File: src/rtl/fb_pixel_source.sv
// Pixel source for the TMDS transmitter: fetches RGB332 framebuffer pixels (with integer
// upscale) or draws test patterns, keeping sync/blank aligned with the RAM read latency.
module fb_pixel_source #(
   parameter int          FB_WIDTH    = 320,
   parameter int          FB_HEIGHT   = 240,
   parameter int          SCALE_SHIFT = 1,
   parameter int          ADDR_W      = 17,
   parameter int          MEM_LATENCY = 2,
   parameter int          H_TOTAL     = 800,
   parameter int          V_TOTAL     = 525,
   parameter logic [23:0] SOLID_RGB   = 24'h202080
) (
   input  logic              clk,
   input  logic              rst,
   input  logic [10:0]       h_cnt,
   input  logic [9:0]        v_cnt,
   input  logic              h_sync_in,
   input  logic              v_sync_in,
   input  logic              blank_in,
   input  logic [1:0]        mode,
   output logic [ADDR_W-1:0] mem_addr,
   output logic              mem_rd,
   input  logic [7:0]        mem_data,
   output logic [7:0]        red_out,
   output logic [7:0]        green_out,
   output logic [7:0]        blue_out,
   output logic              h_sync_out,
   output logic              v_sync_out,
   output logic              blank_out
);

   typedef struct packed {
      logic        hs;
      logic        vs;
      logic        blank;
      logic        in_fb;
      logic [1:0]  mode;
      logic [23:0] pat;
   } ctl_t;

   localparam ctl_t       CTL_IDLE = '{hs: 1'b1, vs: 1'b0, blank: 1'b1, in_fb: 1'b0,
                                       mode: 2'd0, pat: 24'd0};
   localparam logic [1:0] SUB_MAX  = 2'((1 << SCALE_SHIFT) - 1);

   logic [ADDR_W-1:0] row_base_q, row_base_d;
   logic [9:0]        row_idx_q, row_idx_d;
   logic [1:0]        sub_line_q, sub_line_d;
   logic [1:0]        mode_q, mode_eff;
   logic [10:0]       col;
   logic              in_fb;
   logic [2:0]        bar_idx;
   logic [23:0]       pat_d;
   logic [ADDR_W-1:0] mem_addr_q;
   logic              mem_rd_q;
   ctl_t              s1_q, s1_d, dl_last;
   logic [23:0]       rgb_q, rgb_d, rgb_expanded;
   logic              hs_q, vs_q, blank_q;

   // The new mode applies from the frame-start pixel itself, not one pixel late.
   assign mode_eff = (h_cnt == 11'd0 && v_cnt == 10'd0) ? mode : mode_q;

   always_comb begin
      row_base_d = row_base_q;
      row_idx_d  = row_idx_q;
      sub_line_d = sub_line_q;
      if (h_cnt == 11'(H_TOTAL - 1)) begin
         if (v_cnt == 10'(V_TOTAL - 1)) begin
            row_base_d = '0;
            row_idx_d  = '0;
            sub_line_d = '0;
         end else if (sub_line_q == SUB_MAX) begin
            sub_line_d = '0;
            row_idx_d  = row_idx_q + 10'd1;
            row_base_d = row_base_q + ADDR_W'(FB_WIDTH);
         end else begin
            sub_line_d = sub_line_q + 2'd1;
         end
      end
   end

   assign col   = h_cnt >> SCALE_SHIFT;
   assign in_fb = ~blank_in && (col < 11'(FB_WIDTH)) && (row_idx_q < 10'(FB_HEIGHT));

   always_comb begin
      bar_idx = 3'd7;
      for (int i = 6; i >= 0; i--) begin
         if (h_cnt < 11'(80 * (i + 1))) bar_idx = 3'(i);
      end
      case (mode_eff)
         2'd1:    pat_d = {{8{bar_idx[2]}}, {8{bar_idx[1]}}, {8{bar_idx[0]}}};
         2'd2:    pat_d = {24{h_cnt[5] ^ v_cnt[5]}};
         2'd3:    pat_d = SOLID_RGB;
         default: pat_d = 24'd0;
      endcase
      s1_d = '{hs: h_sync_in, vs: v_sync_in, blank: blank_in, in_fb: in_fb,
               mode: mode_eff, pat: pat_d};
   end

   always_ff @(posedge clk) begin
      if (rst) begin
         row_base_q <= '0;
         row_idx_q  <= '0;
         sub_line_q <= '0;
         mode_q     <= '0;
         mem_addr_q <= '0;
         mem_rd_q   <= 1'b0;
         s1_q       <= CTL_IDLE;
      end else begin
         row_base_q <= row_base_d;
         row_idx_q  <= row_idx_d;
         sub_line_q <= sub_line_d;
         mode_q     <= mode_eff;
         mem_addr_q <= row_base_q + ADDR_W'(col);
         mem_rd_q   <= in_fb && (mode_eff == 2'd0);
         s1_q       <= s1_d;
      end
   end

   // Control delay line, one stage per cycle of RAM read latency.
   for (genvar gi = 0; gi < MEM_LATENCY; gi++) begin : g_dl
      ctl_t stage_q;
      if (gi == 0) begin : g_first
         always_ff @(posedge clk) begin
            if (rst) stage_q <= CTL_IDLE;
            else     stage_q <= s1_q;
         end
      end else begin : g_rest
         always_ff @(posedge clk) begin
            if (rst) stage_q <= CTL_IDLE;
            else     stage_q <= g_dl[gi-1].stage_q;
         end
      end
   end

   assign dl_last      = g_dl[MEM_LATENCY-1].stage_q;
   assign rgb_expanded = {mem_data[7:5], mem_data[7:5], mem_data[7:6],
                          mem_data[4:2], mem_data[4:2], mem_data[4:3],
                          {4{mem_data[1:0]}}};

   always_comb begin
      if (dl_last.blank)             rgb_d = 24'd0;
      else if (dl_last.mode == 2'd0) rgb_d = dl_last.in_fb ? rgb_expanded : 24'd0;
      else                           rgb_d = dl_last.pat;
   end

   always_ff @(posedge clk) begin
      if (rst) begin
         rgb_q   <= 24'd0;
         hs_q    <= 1'b1;
         vs_q    <= 1'b0;
         blank_q <= 1'b1;
      end else begin
         rgb_q   <= rgb_d;
         hs_q    <= dl_last.hs;
         vs_q    <= dl_last.vs;
         blank_q <= dl_last.blank;
      end
   end

   assign mem_addr   = mem_addr_q;
   assign mem_rd     = mem_rd_q;
   assign red_out    = rgb_q[23:16];
   assign green_out  = rgb_q[15:8];
   assign blue_out   = rgb_q[7:0];
   assign h_sync_out = hs_q;
   assign v_sync_out = vs_q;
   assign blank_out  = blank_q;

endmodule

File: config.mk
export PLATFORM = ihp-sg13g2
export DESIGN_NAME = fb_pixel_source
export DESIGN_NICKNAME = d
export VERILOG_FILES = /design/src/rtl/fb_pixel_source.sv
export SDC_FILE = /design/constraint.sdc
export NUM_CORES = 1
export LEC_CHECK = 0
export ABC_AREA = 1
export ABC_CLOCK_PERIOD_IN_PS = 3700
export BUFFER_PORTS_ARGS = -buffer_cell sg13g2_buf_4
export CORE_MARGIN = 25
export CORE_UTILIZATION = 60
export CTS_BUF_LIST = sg13g2_buf_4
export DETAILED_ROUTE_END_ITERATION = 10
export PLACE_DENSITY = 0.88
export REMOVE_ABC_BUFFERS = 1
export SLEW_MARGIN = 20
export SYNTH_ARGS = -nofsm -noshare
export SYNTH_HDL_FRONTEND = slang
export SYNTH_SLANG_ARGS = --single-unit
File: constraint.sdc
create_clock -name clk -period 3.7 [get_ports clk]
set_input_delay 0.74 -clock clk [delete_from_list [all_inputs] [get_ports clk]]
set_output_delay 0.74 -clock clk [all_outputs]
set_load 0.03 [all_outputs]
==> results of run 1 <==
## power groups by stage
| stage | registers, mW | clock network [mW] | logic [mW] |
|---|---|---|---|
| 2_1_floorplan | 1.35 | 0 | 0.0293 |
| 3_3_place_gp | 1.35 | 0 | 0.0779 |
| 3_5_place_dp | 1.35 | 0 | 0.0801 |
| 4_1_cts | 1.33 | 0.388 | 0.0806 |
| 5_1_grt | 1.33 | 0.427 | 0.0916 |
| 6_report | 1.33 | 0.373 | 0.0824 |
## worst register-to-register path: stages, from the launching register on
cell      delay, ns
dfrbpq_1       0.27
nand2_1        0.10
a21oi_1        0.17
nand2_1        0.10
nand2b_1       0.08
nand3_1        0.09
inv_1          0.08
nand2_1        0.09
nor2_1         0.10
nor2_1         0.05
nor3_1         0.07
## layout by cell type, fill, tap and decap left out
cell type  instances
dfrbpq_1          91
nand4_1            6
xnor2_1            1
nand3b_1           1
nor3_2             6
buf_4             97
and2_1             3
nand2_2            3
nor3_1            22
nor2_2             6
or2_1              2
nor2b_2            1
nand2_1           61
nor2_1            63
nor4_1             3
a21oi_2            1
inv_2              4
xor2_1             1
nand2b_2           1
tiehi             91
nor2b_1           31
inv_4              1
o21ai_1           13
inv_1             46
a21oi_1           40
a22oi_1            1
buf_1             12
nand3_1           11
nand2b_1          11
## metrics by stage
stage               instances  util, %  cell area (µm²)  hold slack, ns
floorplan                 516        -             7880           0.243
CTS                       630     77.3             9400           0.256
global placement          608     75.1             9120           0.247
detailed placement        608     75.1             9120           0.248
global route              630     77.3             9400           0.264
finish                    630     77.3             9400           0.259
## sequential cells by signal, summed over array words and instances, names as in the netlist, 2 cells and up
register	count
dl_last	12
rgb_q	11
row_idx_q	10
mem_addr	17
g_dl.stage_q	12
s1_q	12
row_base_q	11
sub_line_q	2
## worst max path at each step
stage                        start                           to  depth (start not counted)
after detailed placement  h_cnt[1]  row_base_q[16]$_SDFFE_PP0P_                         11
after global routing      h_cnt[1]  row_base_q[16]$_SDFFE_PP0P_                         11
after CTS                 h_cnt[1]  row_base_q[16]$_SDFFE_PP0P_                         11
final                     h_cnt[1]  row_base_q[16]$_SDFFE_PP0P_                         11
after global placement    h_cnt[1]  row_base_q[16]$_SDFFE_PP0P_                         10
after floorplan           h_cnt[7]  row_base_q[16]$_SDFFE_PP0P_                          8
## metal layers
layer	part of all wire (%)	GRT usage [%]	vias up
Metal5	0	0	-
Metal4	2.9	0	0
Metal3	43	10.4	77
Metal2	54	18.7	1359
Metal1	-	-	1768
## final cells by class
cell class	count	area share [%]
multi-input cells	288	26.5
repair buffers	92	13.3
clock buffers	17	2.63
tie cells	91	7.03
inverters	46	2.80
clock inverters	5	0.290
flip-flops and latches	91	47.4
## cell families (layout without fill, tap and decap cells)
family,count (synthesis),count (layout),synth area share (%)
and+or+nand+nor,231,231,26.2
other,1,91,0.0972
DFF,91,91,59.7
buffers and inverters,71,160,6.80
xor gates and xnor gates,2,2,0.389
AOI/OAI and AO/OA,55,55,6.78
==> results.sh, run 1 <==
export IMPL_ff_latch_area_um2=4460
export IMPL_whs_path_depth=1
export IMPL_synth_cell_types=32
export IMPL_crit_chain="buf_4, inv_1, nor3_1, nand3b_1, a21oi_2, buf_1, buf_1, nand3_1, inv_2, nor2_2, nor3_2"
export IMPL_cpLargestDelayFamily="simple AND/OR/NAND/NOR gates"
export IMPL_hold_path_startpoint="s1_q[6]$_SDFF_PP0_"
export IMPL_yosys_register_bits=91
export IMPL_antenna_cells=0
export IMPL_die_height_um=162
export IMPL_rr_worst_depth=10
export IMPL_p_int_mw=1.53
export IMPL_final_fill_count=512
export IMPL_wirelength_metal2_mm=6.95
export IMPL_cp_start_kind="primary input"
export IMPL_drive_above_1_share_pct=19.0
export IMPL_drc_errors=0
export IMPL_relSlewSlack_pct=83.4
export IMPL_reg2reg_slack_ns=2.38
export IMPL_cts_tree="done"
export IMPL_post_cts_repair_setup_buffers=0
export IMPL_ys_flop_type="dfrbpq_1"
export IMPL_pre_cts_ws_ns=1.42
export IMPL_avgRoutedWirePerCell_um=20.6
export IMPL_port_buffers=80
export IMPL_setup_ws_ns=1.70
export IMPL_drv_cap=0
export IMPL_timing_rr_start="row_base_q[6]$_SDFFE_PP0P_"
export IMPL_crit_path_frequent_cell="buf_1"
export IMPL_core_um2=12200
export IMPL_critPathCaptureType="flip-flop"
export IMPL_start_util_pct=61.4
export IMPL_yosysTopAreaCell="dfrbpq_1"
export IMPL_rsz0062_at_grt="no"
export IMPL_pwr_density_cell_nw_per_um2=190
export IMPL_dr_wl_metal3_mm=5.63
export IMPL_cts_buffer_depth=2
export IMPL_die_area_um2=26100
export IMPL_holdBufCountCts=0
export IMPL_cts_sinks=91
export IMPL_wirelength_mm=13.0
export IMPL_cts_reportedPaths_clkPinSlew_ns=0.05
export IMPL_first_pass_iters=4
export IMPL_cp_max_fo=8
export IMPL_wl_metal4_um=378
export IMPL_outcome="finished, violations left"
export IMPL_syn_to_final_growth_pct=25.9
export IMPL_critPathSlowestCell="nand3b_1"
export IMPL_multiInputGateArea_um2=2490
export IMPL_slowest_delay_ns=0.26
export IMPL_swShare_pct=14.1
export IMPL_synth_area_um2=7470
export IMPL_grt_max_degree=17
export IMPL_violations="max-fanout violations"
export IMPL_synthTopCellsByCount="dfrbpq_1, nor2_1, nand2_1, inv_1, a21oi_1"
export IMPL_vias_per_cell=5.09
export IMPL_path_class="primary input to flip-flop"
export IMPL_tightest_slew_ns=0.416
export IMPL_std_cell_rows=29
export IMPL_ys_top_cells_by_area="dfrbpq_1, nor2_1, nand2_1"
export IMPL_nets=663
export IMPL_setup_tns_final_ns=0
export IMPL_drv_fanout=1
export IMPL_p_leak_nw=228
export IMPL_min_period_ns=2.00
export IMPL_synth_seq_area_share_pct=59.7
export IMPL_hpwl_mm=10.6
export IMPL_antenna_found_initial=0
export IMPL_grt_pass1_vias=3239
export IMPL_yosysWarnings=1
export IMPL_syn_area_per_cell_um2=16.6
export IMPL_hold_violations=0
export IMPL_clk_latency_ns=0.29
export IMPL_seqPwrFrac_pct=74.5
export IMPL_cp_num_buf_inv=5
export IMPL_htreeDepth=4
export IMPL_fin_skew_ns=0.00451
export IMPL_drt_iter0_drc=221
export IMPL_io_pins=81
export IMPL_min_path_type="flip-flop to flip-flop"
export IMPL_rr_endpoint="mem_addr[16]$_SDFF_PP0_"
export IMPL_die_w_um=162
export IMPL_synth_cells=451
export IMPL_gp_congestion=0.591
export IMPL_vias=3204
export IMPL_drtAntennaViolNets=0
export IMPL_cp_arrival_ns=2.16
export IMPL_p_clk_share_pct=20.9
export IMPL_combPwrFrac_pct=4.6
export IMPL_p_total_mw=1.78
export IMPL_grt_overflow_total=0
export IMPL_hold_end="g_dl[0].stage_q[6]$_SDFF_PP0_"
export IMPL_cts_root_buf="buf_4"
export IMPL_nWellTaps=0
export IMPL_synth_top_area_share_pct=59.7
export IMPL_grt_pass1_wl_mm=20.7
export IMPL_switching_power_uw=251
export IMPL_ir_drop_mv=1.77
export IMPL_grt_usage_pct=7.05
export IMPL_drv_slew=0
export IMPL_numCtsBuffers=17
export IMPL_post_route_period_util_pct=53.9
export IMPL_post_cts_resized=0
export IMPL_max_freq_ghz=0.501
export IMPL_final_setup_viol_count=0
export IMPL_required_ns=3.86
export IMPL_synth_most_common_cell="dfrbpq_1"
(Power assumes the default switching activity.)
==> run 2, diff against run 1 <==
ABC_CLOCK_PERIOD_IN_PS = 1900   (was 3700)
CORE_UTILIZATION = 57   (was 60)
PLACE_DENSITY = 0.84   (was 0.88)
clock period = 1.9 ns   (was 3.7 ns; I/O delays follow)
==> run 2 against run 1 <==
  * The run still ends with max-fanout violations unresolved
  * Sequential share of layout area is 0.22 points lower
  * Hold slack got worse by 0.017 ns
  * Total power grew 95%
  * First-iteration DRC count is 5.4% lower
  * Flip-flop and latch count unchanged
  * Critical path type unchanged
  * Critical endpoint is now row_idx_q[8]$_SDFFE_PP0P_
  * Largest power group unchanged
==> results.sh, run 2 (same netlist as run 1, synthesis figures left out) <==
export IMPL_syn_to_final_growth_pct=26.4
export IMPL_grt_max_degree=17
export IMPL_cts_buffer_depth=2
export IMPL_dr_wl_metal3_mm=5.89
export IMPL_hold_violations=0
export IMPL_layout_commonest_cell="buf_4"
export IMPL_min_path_type="primary input to flip-flop"
export IMPL_grt_pass1_wl_mm=20.9
export IMPL_nets=664
export IMPL_first_pass_iters=4
export IMPL_fin_hold_ws_ns=0.242
export IMPL_die_area_um2=27000
export IMPL_wirelength_metal2_mm=6.84
export IMPL_cp_arrival_ns=1.61
export IMPL_cts_tree="done"
export IMPL_largest_reg_flops=17
export IMPL_antenna_found_initial=0
export IMPL_drv_fanout=1
export IMPL_relSlewSlack_pct=87.4
export IMPL_clk_latency_ns=0.28
export IMPL_final_cell_mix="buf_4, dfrbpq_1, tiehi"
export IMPL_drive_above_1_share_pct=19.7
export IMPL_ir_drop_mv=7.96
export IMPL_die_height_um=164
export IMPL_cts_root_buf="buf_4"
export IMPL_avgRoutedWirePerCell_um=20.9
export IMPL_drc_errors=0
export IMPL_grt_pass1_vias=3198
export IMPL_post_cts_resized=0
export IMPL_drtAntennaViolNets=0
export IMPL_max_freq_ghz=0.688
export IMPL_htreeDepth=4
export IMPL_path_class="primary input to flip-flop"
export IMPL_cts_reportedPaths_clkPinSlew_ns=0.05
export IMPL_cp_start_kind="primary input"
export IMPL_min_period_ns=1.45
export IMPL_drv_cap=0
export IMPL_drv_slew=0
export IMPL_setup_ws_ns=0.447
export IMPL_vias=3234
export IMPL_antenna_cells=0
export IMPL_drt_iter0_drc=209
export IMPL_grt_overflow_total=0
export IMPL_port_buffers=80
export IMPL_core_um2=12500
export IMPL_ff_latch_area_um2=4460
export IMPL_setup_tns_final_ns=0
export IMPL_post_cts_repair_setup_buffers=0
export IMPL_vias_per_cell=5.13
export IMPL_outcome="finished, violations left"
export IMPL_cts_sinks=91
export IMPL_start_util_pct=59.9
export IMPL_grt_usage_pct=6.89
export IMPL_final_setup_viol_count=0
export IMPL_final_fill_count=541
export IMPL_rsz0062_at_grt="no"
export IMPL_io_pins=81
export IMPL_p_leak_nw=245
export IMPL_gp_congestion=0.591
export IMPL_pwr_density_cell_nw_per_um2=368
export IMPL_wl_metal4_um=448
export IMPL_holdBufCountCts=0
export IMPL_pre_cts_ws_ns=0.186
export IMPL_std_cell_rows=29
export IMPL_violations="max-fanout violations"
export IMPL_required_ns=2.05
export IMPL_numCtsBuffers=17
export IMPL_post_route_period_util_pct=76.5
export IMPL_critPathCaptureType="flip-flop"
export IMPL_multiInputGateArea_um2=2490
export IMPL_nWellTaps=0
export IMPL_hpwl_mm=10.8
export IMPL_fin_skew_ns=0.00552
export IMPL_die_w_um=164
export IMPL_tightest_slew_ns=0.316
export IMPL_cp_max_fo=8
export IMPL_wirelength_mm=13.2
run 2: cell count changes in the layout (fill, tap and decap cells not counted):
| cell | change |
|---|---|
| buf_8 | +2 |
| buf_1 | -3 |
| buf_2 | +2 |
run 2: area by class of cell:
type | instances | area share [%]
inverter | 46 | 2.79
multi-input combinational | 288 | 26.4
tie | 91 | 6.99
clock buffer | 17 | 2.61
clock inverter | 5 | 0.288
timing repair buffer | 93 | 13.7
sequential | 91 | 47.2
run 2: where the power goes:
group / total [mW] / switching, mW / internal, mW
combinational: 0.163 / 0.0945 / 0.0682
sequential: 2.59 / 0.00357 / 2.59
clock: 0.724 / 0.390 / 0.334
total: 3.48 / 0.488 / 2.99
run 2: metrics by stage:
stage	utilization (%)	cell area, µm²	power (mW)	instances
after global routing	75.7	9440	3.59	631
after CTS	75.7	9440	3.50	631
final	75.7	9440	3.48	631
after global placement	73.5	9170	2.78	609
after detailed placement	73.5	9170	2.78	609
after floorplan	-	7880	2.69	516
run 2: metal layers:
| layer | GRT usage [%] | part of all wire [%] |
|---|---|---|
| Metal5 | 0 | 0 |
| Metal4 | 0.0509 | 3.4 |
| Metal3 | 10.5 | 45 |
| Metal2 | 17.8 | 52 |
run 2: path summary, 6_finish.rpt:
path	endpoint	cells past startpoint	from	slack, ns
worst max register to register	mem_addr[16]$_SDFF_PP0_	10	row_base_q[6]$_SDFFE_PP0P_	0.60
worst max-delay path	row_idx_q[8]$_SDFFE_PP0P_	9	h_cnt[2]	0.45
worst min-delay path	s1_q[28]$_SDFF_PP0_	2	v_sync_in	0.24
worst min register to register	dl_last[6]$_SDFF_PP0_	1	g_dl[0].stage_q[6]$_SDFF_PP0_	0.26
run 2: critical path, cell delays in order:
cell and delay [ns]:
buf_4 0.07, inv_1 0.04, nor3_1 0.13, nand3b_1 0.29
a21oi_2 0.24, buf_8 0.14, buf_2 0.10, nand4_1 0.10
a21oi_1 0.10
